### src/rtl/cla_pkg.sv
`default_nettype none
// ============================================================================
//  Module   : cla_pkg
//  Purpose  : Constants and the result record shared by the CLA result path.
//             Covers the 16-bit adder width, its pipeline depth and the
//             {ovf, sum} record the adder produces.
//  Revision : 1.0  initial release
// ============================================================================
package cla_pkg;

    localparam int CLA_WIDTH = 16;
    localparam int CLA_LAT   = 2;

    typedef struct packed {
        logic                 ovf;
        logic [CLA_WIDTH-1:0] sum;
    } cla_result_t;

endpackage : cla_pkg
`default_nettype wire

### src/rtl/cla_result_fifo_if.sv
`default_nettype none
// ============================================================================
//  Module   : cla_result_fifo_if
//  Purpose  : Bundle of the issue-side, adder-side and consumer-side signals
//             of the CLA result FIFO. The master modport is the surrounding
//             system: issuer, adder and consumer. The slave modport is the
//             FIFO block.
//  Revision : 1.0  initial release
// ============================================================================
interface cla_result_fifo_if
    import cla_pkg::*;
#(
    parameter int WIDTH = CLA_WIDTH,
    parameter int DEPTH = 4
);
    localparam int c_cnt_w = $clog2(DEPTH) + 1;

    logic               in_valid;
    logic               issue_ready;
    logic [WIDTH-1:0]   sum_in;
    logic               ovf_in;
    logic               out_valid;
    logic               out_ready;
    logic [WIDTH-1:0]   out_sum;
    logic               out_ovf;
    logic [c_cnt_w-1:0] count;
    logic [7:0]         ovf_count;

    modport master (
        output in_valid, sum_in, ovf_in, out_ready,
        input  issue_ready, out_valid, out_sum, out_ovf, count, ovf_count
    );

    modport slave (
        input  in_valid, sum_in, ovf_in, out_ready,
        output issue_ready, out_valid, out_sum, out_ovf, count, ovf_count
    );

endinterface : cla_result_fifo_if
`default_nettype wire

### src/rtl/cla_valid_pipe.sv
`default_nettype none
// ============================================================================
//  Module   : cla_valid_pipe
//  Purpose  : LAT-deep shift register of issue flags. It runs in lock-step
//             with the adder pipeline. tail marks the cycle whose adder
//             output belongs to an issued op. inflight counts issued ops not
//             yet captured.
//  Revision : 1.0  initial release
// ============================================================================
module cla_valid_pipe #(
    parameter int LAT = 2
) (
    input  wire logic                       clk,
    input  wire logic                       rst_n,
    input  wire logic                       issue,
    output logic                            tail,
    output logic [$clog2(LAT+1)-1:0]        inflight
);
    localparam int c_cnt_w = $clog2(LAT + 1);

    logic [LAT-1:0]     r_pipe;
    logic [c_cnt_w-1:0] w_cnt;

    generate
        if (LAT == 1) begin : g_lat_one
            // Single-stage pipe: the issue flag itself is the tail next cycle.
            always_ff @(posedge clk or negedge rst_n) begin
                if (!rst_n) r_pipe <= '0;
                else        r_pipe <= issue;
            end
        end else begin : g_lat_multi
            // Shift issue flags toward the tail, one stage per clock.
            always_ff @(posedge clk or negedge rst_n) begin
                if (!rst_n) r_pipe <= '0;
                else        r_pipe <= {r_pipe[LAT-2:0], issue};
            end
        end
    endgenerate

    // Popcount of the pipe: ops issued but not yet pushed into the FIFO.
    always_comb begin
        w_cnt = '0;
        for (int i = 0; i < LAT; i++) begin
            w_cnt = w_cnt + c_cnt_w'(r_pipe[i]);
        end
    end

    assign tail     = r_pipe[LAT-1];
    assign inflight = w_cnt;

endmodule : cla_valid_pipe
`default_nettype wire

### src/rtl/cla_result_fifo.sv
`default_nettype none
// ============================================================================
//  Module   : cla_result_fifo
//  Purpose  : Captures pipelined CLA adder results {ovf, sum} into a small
//             first-word-fall-through FIFO. The FIFO feeds a valid/ready
//             consumer. issue_ready is credit-based, so the non-stallable
//             adder can never overrun the FIFO.
//             Optional: define CLA_RES_OVFCNT_EN to enable the saturating
//             overflow counter on ovf_count; otherwise ovf_count reads 0.
//  Revision : 1.0  initial release
// ============================================================================
module cla_result_fifo
    import cla_pkg::*;
#(
    parameter int WIDTH = CLA_WIDTH,
    parameter int LAT   = CLA_LAT,
    parameter int DEPTH = 4
) (
    input  wire logic        clk,
    input  wire logic        rst_n,
    cla_result_fifo_if.slave bus
);
    localparam int c_aw    = $clog2(DEPTH);
    localparam int c_cw    = c_aw + 1;
    localparam int c_lw    = $clog2(LAT + 1);

    logic [WIDTH:0]     r_mem [DEPTH];
    logic [c_aw-1:0]    r_wr_ptr;
    logic [c_aw-1:0]    r_rd_ptr;
    logic [c_cw-1:0]    r_count;
    logic [WIDTH:0]     r_last;

    logic               w_tail;
    logic [c_lw-1:0]    w_inflight;
    logic [31:0]        w_credit;
    logic               w_issue_ready;
    logic               w_issue;
    logic               w_push;
    logic               w_pop;
    logic               w_not_empty;
    logic [WIDTH:0]     w_head;

    // Stored entries plus results still inside the adder must fit in the FIFO.
    assign w_credit      = 32'(r_count) + 32'(w_inflight);
    assign w_issue_ready = (w_credit < 32'(DEPTH));
    assign w_issue       = bus.in_valid && w_issue_ready;
    assign w_push        = w_tail;
    assign w_not_empty   = (r_count != '0);
    assign w_pop         = bus.out_ready && w_not_empty;

    cla_valid_pipe #(
        .LAT      (LAT)
    ) u_valid_pipe (
        .clk      (clk),
        .rst_n    (rst_n),
        .issue    (w_issue),
        .tail     (w_tail),
        .inflight (w_inflight)
    );

    // Result storage; the credit rule guarantees a free slot on every push.
    always_ff @(posedge clk) begin
        if (w_push) r_mem[r_wr_ptr] <= {bus.ovf_in, bus.sum_in};
    end

    // Pointers, occupancy and the last popped value held while empty.
    always_ff @(posedge clk or negedge rst_n) begin
        if (!rst_n) begin
            r_wr_ptr <= '0;
            r_rd_ptr <= '0;
            r_count  <= '0;
            r_last   <= '0;
        end else begin
            if (w_push) r_wr_ptr <= r_wr_ptr + c_aw'(1);
            if (w_pop) begin
                r_rd_ptr <= r_rd_ptr + c_aw'(1);
                r_last   <= r_mem[r_rd_ptr];
            end
            if (w_push && !w_pop)      r_count <= r_count + c_cw'(1);
            else if (!w_push && w_pop) r_count <= r_count - c_cw'(1);
        end
    end

    // No bypass: a push into an empty FIFO shows up on the next cycle.
    assign w_head = w_not_empty ? r_mem[r_rd_ptr] : r_last;

    assign bus.issue_ready = w_issue_ready;
    assign bus.out_valid   = w_not_empty;
    assign bus.out_sum     = w_head[WIDTH-1:0];
    assign bus.out_ovf     = w_head[WIDTH];
    assign bus.count       = r_count;

`ifdef CLA_RES_OVFCNT_EN
    logic [7:0] r_ovf_count;

    // Saturating count of captured results that carried an overflow.
    always_ff @(posedge clk or negedge rst_n) begin
        if (!rst_n)                                            r_ovf_count <= 8'h00;
        else if (w_push && bus.ovf_in && r_ovf_count != 8'hFF) r_ovf_count <= r_ovf_count + 8'd1;
    end

    assign bus.ovf_count = r_ovf_count;
`else
    assign bus.ovf_count = 8'h00;
`endif

endmodule : cla_result_fifo
`default_nettype wire

### src/flat_wrapper.sv
// flat-port wrapper written by rule: the top's interface ports become plain ports
module cla_result_fifo_flat import cla_pkg::*;
#(
    parameter int WIDTH = CLA_WIDTH,
    parameter int LAT   = CLA_LAT,
    parameter int DEPTH = 4
)
  (clk, rst_n, bus_in_valid, bus_sum_in, bus_ovf_in, bus_out_ready, bus_issue_ready, bus_out_valid, bus_out_sum, bus_out_ovf, bus_count, bus_ovf_count);
  cla_result_fifo_if #(.WIDTH(WIDTH), .DEPTH(DEPTH)) bus_i ();
  input  wire logic clk;
  input  wire logic rst_n;
  input wire logic [$bits(bus_i.in_valid)-1:0] bus_in_valid;
  input wire logic [$bits(bus_i.sum_in)-1:0] bus_sum_in;
  input wire logic [$bits(bus_i.ovf_in)-1:0] bus_ovf_in;
  input wire logic [$bits(bus_i.out_ready)-1:0] bus_out_ready;
  output wire logic [$bits(bus_i.issue_ready)-1:0] bus_issue_ready;
  output wire logic [$bits(bus_i.out_valid)-1:0] bus_out_valid;
  output wire logic [$bits(bus_i.out_sum)-1:0] bus_out_sum;
  output wire logic [$bits(bus_i.out_ovf)-1:0] bus_out_ovf;
  output wire logic [$bits(bus_i.count)-1:0] bus_count;
  output wire logic [$bits(bus_i.ovf_count)-1:0] bus_ovf_count;
  assign bus_i.in_valid = bus_in_valid;
  assign bus_i.sum_in = bus_sum_in;
  assign bus_i.ovf_in = bus_ovf_in;
  assign bus_i.out_ready = bus_out_ready;
  assign bus_issue_ready = bus_i.issue_ready;
  assign bus_out_valid = bus_i.out_valid;
  assign bus_out_sum = bus_i.out_sum;
  assign bus_out_ovf = bus_i.out_ovf;
  assign bus_count = bus_i.count;
  assign bus_ovf_count = bus_i.ovf_count;
  cla_result_fifo #(.WIDTH(WIDTH), .LAT(LAT), .DEPTH(DEPTH)) u_core (.clk(clk), .rst_n(rst_n), .bus(bus_i));
endmodule
### config.mk
export PLATFORM = ihp-sg13g2
export DESIGN_NAME = cla_result_fifo_flat
export DESIGN_NICKNAME = d
export VERILOG_FILES = /design/src/rtl/cla_pkg.sv /design/src/rtl/cla_result_fifo_if.sv /design/src/rtl/cla_valid_pipe.sv /design/src/rtl/cla_result_fifo.sv /design/src/flat_wrapper.sv
export SDC_FILE = /design/constraint.sdc
export NUM_CORES = 1
export LEC_CHECK = 0
export BUFFER_PORTS_ARGS = -buffer_cell sg13g2_buf_2
export CORE_MARGIN = 30
export CORE_UTILIZATION = 55
export DETAILED_ROUTE_END_ITERATION = 10
export PLACE_DENSITY = 0.85
export SKIP_CTS_REPAIR_TIMING = 1
export SKIP_LAST_GASP = 1
export SYNTH_ARGS = -nofsm -noshare
export SYNTH_HDL_FRONTEND = slang
export SYNTH_SLANG_ARGS = --single-unit
### constraint.sdc
create_clock -name clk -period 2.25 [get_ports clk]
set_clock_uncertainty 0.2 [all_clocks]
set_input_delay 0.45 -clock clk [delete_from_list [all_inputs] [get_ports clk]]
set_output_delay 0.45 -clock clk [all_outputs]
set_load 0.1 [all_outputs]
==> metrics, run 1 <==
wire per inst 31.4 um; crit start category flip-flop; total setup violations reported at the end of the flow 0; setup repair after global routing missed its margin false; post-route insts no fill 408; worst-path cell with the longest stage delay sg13g2_dfrbpq_1; path type of the worst min-delay path reg2reg; post-synthesis cell count 274; longest individual stage delay on the worst path 300 ps; vias per cell 5.84; #FFs+latches synth 94; area fraction of the dominant cell type after synthesis 0.588; Global Route Usage Sum 0.0563; H-tree depth 4; Worst Hold Path EP u_core.u_valid_pipe.r_pipe[1]$_DFF_PN0_; hold violation total from the final report 0; synthesis warning total 1; wire length of the first global-routing pass 19500 um; maximum fanout count along the critical path 6; fraction of layout instances using a drive strength above 1 0.184; Netlist Area Pre-Place 7830 um2; number of library cell types mapped by synthesis 29; number of fill cells 637; maximum clock path buffer count 2; total die area 32100 um2; Data arrival, critical path 1510 ps; Area Growth Syn to Fin 15.0%; number of detailed-routing iterations run before antenna repair 4; sequential cell area fraction in the yosys report 0.588; setup_tns 0 ps; smallest hold slack 25.1 ps; clock root buffer sg13g2_buf_4; placer's final routability congestion estimate 0.512; Metal2 routed wirelength after detailed routing 7370 um; total routed wirelength 12800 um; count of cells along the worst hold path 0; total core area 13900 um2; kind of capture point of the worst setup path output pin; Post-Synthesis Mean Instance Area 28.6 um2; startpoint of the lowest-slack register-to-register path u_core.u_valid_pipe.r_pipe[1]$_DFF_PN0_; DP HPWL 9780 um; Post-layout nets 429; top routing layer in use Metal4; initial core utilization 0.561; critical hold path startpoint u_core.u_valid_pipe.r_pipe[0]$_DFF_PN0_; # clock sinks 94; Min Clock Period, post-route 2160 ps; endpoint of the worst-slack reg-to-reg timing path u_core.r_mem[2][8]$_DFFE_PP_; count of standard-cell rows 31; largest net degree at the start of global routing 17; violated checks fanout limit; number of primary I/O pins 51; highest clock rate 462 MHz; max-cap violations 0; remaining routing DRC violations 0; initial antenna violation count 0; floorplan die height 179 um; clock latency at the later pin of the worst-skew pair 340 ps; category of the most critical setup path reg2out; Yosys top cell by area sg13g2_dfrbpq_1; number of max-fanout violations in the final report 1; tap cell count 0; result of the run complete, but fails checks; DR WL Metal3 5350 um; logic depth of the worst register-to-register path 4; most frequent cell after synthesis sg13g2_mux2_1; number of antenna repair diodes 0; required time at the endpoint of the critical path 1600 ps; post-route fraction of the period consumed by the critical path 0.962; TritonCTS clock tree built; most common flop cell mapped by yosys sg13g2_dfrbpq_1; Die Width 179 um; via count of the first global-routing pass 2694; flop-to-flop setup slack 610 ps; slew at the pin closest to its max-slew limit 490 ps; 1st-iter DRT viols 97; Slew headroom 0.805; Routed Antenna Nets 0; leading cell types by total area after synthesis sg13g2_dfrbpq_1 (59%), sg13g2_mux2_1 (22%), sg13g2_mux4_1 (8.3%); Vias 2382; commonest cells in the netlist sg13g2_mux2_1 (96), sg13g2_dfrbpq_1 (94), sg13g2_mux4_1 (17), sg13g2_buf_1 (8), sg13g2_mux2_2 (7); Slew Limit Fails 0; number of clock buffers inserted by TritonCTS 17; Cell Chain, Critical Path buf_1, mux4_1, mux2_1, buf_2; count of port buffers added during placement 42; remaining global-route overflow 0; Metal4 Wirelength 72 um; # placed instances 389; post-CTS clock slew at the launch and capture registers of the worst setup and hold paths 30 ps
## through the flow
| stage | util | area (um2) | setup slack [ps] |
|---|---|---|---|
| finish | 0.645 | 9000 | 85.7 |
| global route | 0.645 | 9000 | 23.0 |
| CTS | 0.645 | 9000 | 55.7 |
| detailed placement | 0.616 | 8590 | 428 |
| global placement | 0.616 | 8590 | 454 |
| floorplan | - | 8360 | 63.0 |
## layout by cell type, fill, tap and decap left out, types with 4 or more instances in the layout
cell type        instances
sg13g2_dfrbpq_1         94
sg13g2_tielo             8
sg13g2_xnor2_1           4
sg13g2_buf_2            47
sg13g2_buf_1            18
sg13g2_tiehi            68
sg13g2_mux2_2            7
sg13g2_mux4_1           17
sg13g2_buf_8            16
sg13g2_mux2_1           96
sg13g2_inv_1             5
## worst max path at each step
stage / from / to / slack, ps / cells after the start
final: u_core.r_rd_ptr[0]$_DFFE_PN0P_ / bus_out_sum[0] / 90 / 4
after global routing: u_core.r_rd_ptr[0]$_DFFE_PN0P_ / bus_out_sum[7] / 20 / 4
after CTS: u_core.bus.count[1]$_DFFE_PN0P_ / bus_out_sum[0] / 60 / 4
after detailed placement: u_core.r_rd_ptr[0]$_DFFE_PN0P_ / bus_out_sum[7] / 430 / 4
after global placement: u_core.r_rd_ptr[0]$_DFFE_PN0P_ / bus_out_ovf / 450 / 4
after floorplan: u_core.bus.count[0]$_DFFE_PN0P_ / bus_out_sum[10] / 60 / 5
## layer usage
| layer | vias to the layer above | GRT usage |
|---|---|---|
| Metal1 | 1286 | - |
| Metal3 | 17 | 0.0841 |
| Metal5 | - | 0 |
| Metal2 | 1079 | 0.148 |
| Metal4 | 0 | 0 |
## state kept, by name, indices dropped and copies added (netlist names)
signal                      flops
u_core.bus.count                3
u_core.u_valid_pipe.r_pipe      2
u_core.r_mem                   68
u_core.r_last                  17
u_core.r_wr_ptr                 2
u_core.r_rd_ptr                 2
## area by class of cell
class	instances	area [um2]	area share
clock buffer	17	392	0.0435
clock inverter	2	10.9	0.00121
inverter	4	27.2	0.00302
multi-input combinational	150	2860	0.317
sequential	94	4600	0.512
tie	76	552	0.0613
timing repair buffer	65	557	0.0619
## kinds of logic after synthesis
logic type	count (synthesis)	synth area share
buffers and inverters	28	0.0450
flip-flops	94	0.588
XOR/XNOR	6	0.0111
multiplexers	120	0.323
AND/OR/NAND/NOR	17	0.0209
other	2	0.00185
AO/OA/AOI/OAI	7	0.00951
## critical path: cells and delay by family, from the launching register on
family / cells / cell delay [ps]
buffers and inverters: 2 / 440
muxes: 2 / 440
DFF: 1 / 300
Power of run 1 is left out: the tool's default activity adds up to more than one toggle a clock period on the data nets, which glitch-free logic cannot reach.
==> inputs of run 2 (changes only) <==
ABC_AREA = 1   (was default)
==> metrics, run 2 <==
Die Width 181 um (was 179 um); required time at the endpoint of the critical path 1600 ps (about the same); commonest cells in the netlist sg13g2_o21ai_1 (104), sg13g2_dfrbpq_1 (94), sg13g2_nand2_1 (91), sg13g2_a21oi_1 (70), sg13g2_inv_1 (55) (was sg13g2_mux2_1 (96), sg13g2_dfrbpq_1 (94), sg13g2_mux4_1 (17), sg13g2_buf_1 (8), sg13g2_mux2_2 (7)); count of port buffers added during placement 42 (unchanged); most common flop cell mapped by yosys sg13g2_dfrbpq_1 (unchanged); clock latency at the later pin of the worst-skew pair 330 ps (was 340 ps); most common cell after layout, fill and taps aside sg13g2_o21ai_1 (was sg13g2_mux2_1); initial antenna violation count 0 (unchanged); largest net degree at the start of global routing 17 (unchanged); total setup violations reported at the end of the flow 0 (unchanged); number of antenna repair diodes 0 (unchanged); vias per cell 5.69 (was 5.84); 1st-iter DRT viols 208 (was 97); Vias 3742 (was 2382); Routed Antenna Nets 0 (unchanged); highest clock rate 467 MHz (was 462 MHz); total core area 14600 um2 (was 13900 um2); via count of the first global-routing pass 3725 (was 2694); remaining routing DRC violations 0 (unchanged); critical hold path startpoint u_core.u_valid_pipe.r_pipe[0]$_DFF_PN0_ (unchanged); count of standard-cell rows 32 (was 31); synthesis warning total 1 (unchanged); power density of the placed cells 842 nW/um2; Data arrival, critical path 1490 ps (was 1510 ps); floorplan die height 181 um (was 179 um); TritonCTS clock tree built (unchanged); Slew Limit Fails 0 (unchanged); number of primary I/O pins 51 (unchanged); result of the run complete, but fails checks (unchanged); placer's final routability congestion estimate 0.503 (was 0.512); Area Growth Syn to Fin 16.5% (was 15.0%); number of fill cells 721 (was 637); setup repair after global routing missed its margin false (unchanged); H-tree depth 4 (unchanged); Critical path origin u_core.r_rd_ptr[0]$_DFFE_PN0P_ (unchanged); clock root buffer sg13g2_buf_4 (unchanged); Min Clock Period, post-route 2140 ps (was 2160 ps); path type of the worst min-delay path reg2reg (unchanged); number of clock buffers inserted by TritonCTS 17 (unchanged); Post-Synthesis Mean Instance Area 15.7 um2 (was 28.6 um2); # clock sinks 94 (unchanged); wire per inst 22.6 um (was 31.4 um); number of detailed-routing iterations run before antenna repair 4 (unchanged); slew at the pin closest to its max-slew limit 296 ps (was 490 ps); wire length of the first global-routing pass 23300 um (was 19500 um); maximum resistive drop on vdd 12.2 mV; crit start category flip-flop (unchanged); leading cell types by total area after synthesis sg13g2_dfrbpq_1 (57%), sg13g2_o21ai_1 (12%), sg13g2_nand2_1 (8.2%) (was sg13g2_dfrbpq_1 (59%), sg13g2_mux2_1 (22%), sg13g2_mux4_1 (8.3%)); Metal3 Usage GRT 0.101 (was 0.0841); total die area 32800 um2 (was 32100 um2); DP HPWL 11700 um (was 9780 um); maximum fanout count along the critical path 8 (was 6); number of max-fanout violations in the final report 1 (unchanged); setup_tns 0 ps (unchanged); most frequent cell after synthesis sg13g2_o21ai_1 (was sg13g2_mux2_1); category of the most critical setup path reg2out (unchanged); flip-flop and latch area 4600 um2 (unchanged); sequential cell area fraction in the yosys report 0.570 (was 0.588); #FFs+latches synth 94 (unchanged); total routed wirelength 14800 um (was 12800 um); design area 9410 um2 (was 9000 um2); kind of capture point of the worst setup path output pin (unchanged); commonest cells after routing, fill and taps aside sg13g2_o21ai_1 (104), sg13g2_dfrbpq_1 (94), sg13g2_nand2_1 (91) (was sg13g2_mux2_1 (96), sg13g2_dfrbpq_1 (94), sg13g2_tiehi (68)); hold violation total from the final report 0 (unchanged); Global Route Metal2 Usage 0.147 (was 0.148); post-CTS clock slew at the launch and capture registers of the worst setup and hold paths 30 ps (about the same); layer carrying the most global-route usage Metal2 (unchanged); max-cap violations 0 (unchanged); violated checks fanout limit (unchanged); area fraction of the dominant cell type after synthesis 0.570 (was 0.588); Slew headroom 0.882 (was 0.805); area of placed instances 8990 um2 (was 8590 um2); max reg flops 68 (unchanged); Post-layout nets 679 (was 429); post-route fraction of the period consumed by the critical path 0.952 (was 0.962); global-route track usage on Metal4 0.000400 (was 0); area occupied by multi-input gates 2780 um2 (was 2860 um2); Yosys top cell by area sg13g2_dfrbpq_1 (unchanged); Global Route Usage Sum 0.0608 (was 0.0563); fraction of layout instances using a drive strength above 1 0.122 (was 0.184); remaining global-route overflow 0 (unchanged); maximum clock path buffer count 2 (unchanged); tap cell count 0 (unchanged); number of library cell types mapped by synthesis 23 (was 29); Netlist Area Pre-Place 8080 um2 (was 7830 um2); static leakage power 384 nW; startpoint of the lowest-slack register-to-register path u_core.bus.count[0]$_DFFE_PN0P_ (was u_core.u_valid_pipe.r_pipe[1]$_DFF_PN0_); post-synthesis cell count 516 (was 274); most flop-heavy register u_core.r_mem (unchanged); initial core utilization 0.552 (was 0.561)
-- run 2: kinds of logic (layout without fill, tap and decap cells) --
kind of cell / Yosys count / after routing / share of synthesized area
AOI/OAI and AO/OA: 174 / 174 / 0.195
and+or+nand+nor: 142 / 142 / 0.133
buffers and inverters: 99 / 167 / 0.0909
DFF: 94 / 94 / 0.570
xor gates and xnor gates: 5 / 5 / 0.00898
other: 2 / 76 / 0.00180
-- run 2: worst paths after layout --
kind                            depth (start not counted)  slack [ps]                                      end
worst max-delay path                                    7         110                          bus_out_sum[12]
worst min-delay path                                    0          30  u_core.u_valid_pipe.r_pipe[1]$_DFF_PN0_
worst max register to register                          9         680             u_core.r_last[5]$_DFFE_PN0P_
worst min register to register                          0          30  u_core.u_valid_pipe.r_pipe[1]$_DFF_PN0_
max in group asynchronous                               3        1280           u_core.r_wr_ptr[1]$_DFFE_PN0P_
min in group asynchronous                               1         140             u_core.r_last[6]$_DFFE_PN0P_
-- run 2: area by class of cell --
type | instances | area share
multi-input cells | 321 | 0.295
tie cells | 76 | 0.0586
repair buffers | 90 | 0.0794
clock buffers | 17 | 0.0416
flip-flops and latches | 94 | 0.489
inverters | 58 | 0.0349
clock inverters | 2 | 0.00116
-- run 2: layer usage --
metal	up-vias	wire, um
Metal5	-	0
Metal4	0	593
Metal3	114	6710
Metal2	1684	7540
Metal1	1944	-
-- run 2: worst max-delay path: stages (launching register included) --
cell and delay (ps):
sg13g2_dfrbpq_1 220, sg13g2_buf_1 190, sg13g2_buf_1 190, sg13g2_a21oi_1 100, sg13g2_o21ai_1 50, sg13g2_nand2_1 110
sg13g2_a21oi_2 80, sg13g2_buf_2 220
-- run 2: where the power goes --
part	internal, mW	switching [mW]
clock	0.539	0.390
combinational	0.814	2.48
sequential	3.38	0.321
-- run 2: stage by stage --
step           hold slack [ps]  cells  setup slack, ps  utilization  power (mW)
2_1_floorplan             3.59    590             33.0            -        6.23
3_3_place_gp              15.7    639              497        0.614        6.85
3_5_place_dp              23.3    639              455        0.614        6.98
4_1_cts                   39.7    658             90.9        0.642        7.92
5_1_grt                   50.6    658             5.56        0.643        8.33
6_report                  31.3    658              108        0.643        7.92
(Power assumes the default switching activity.)
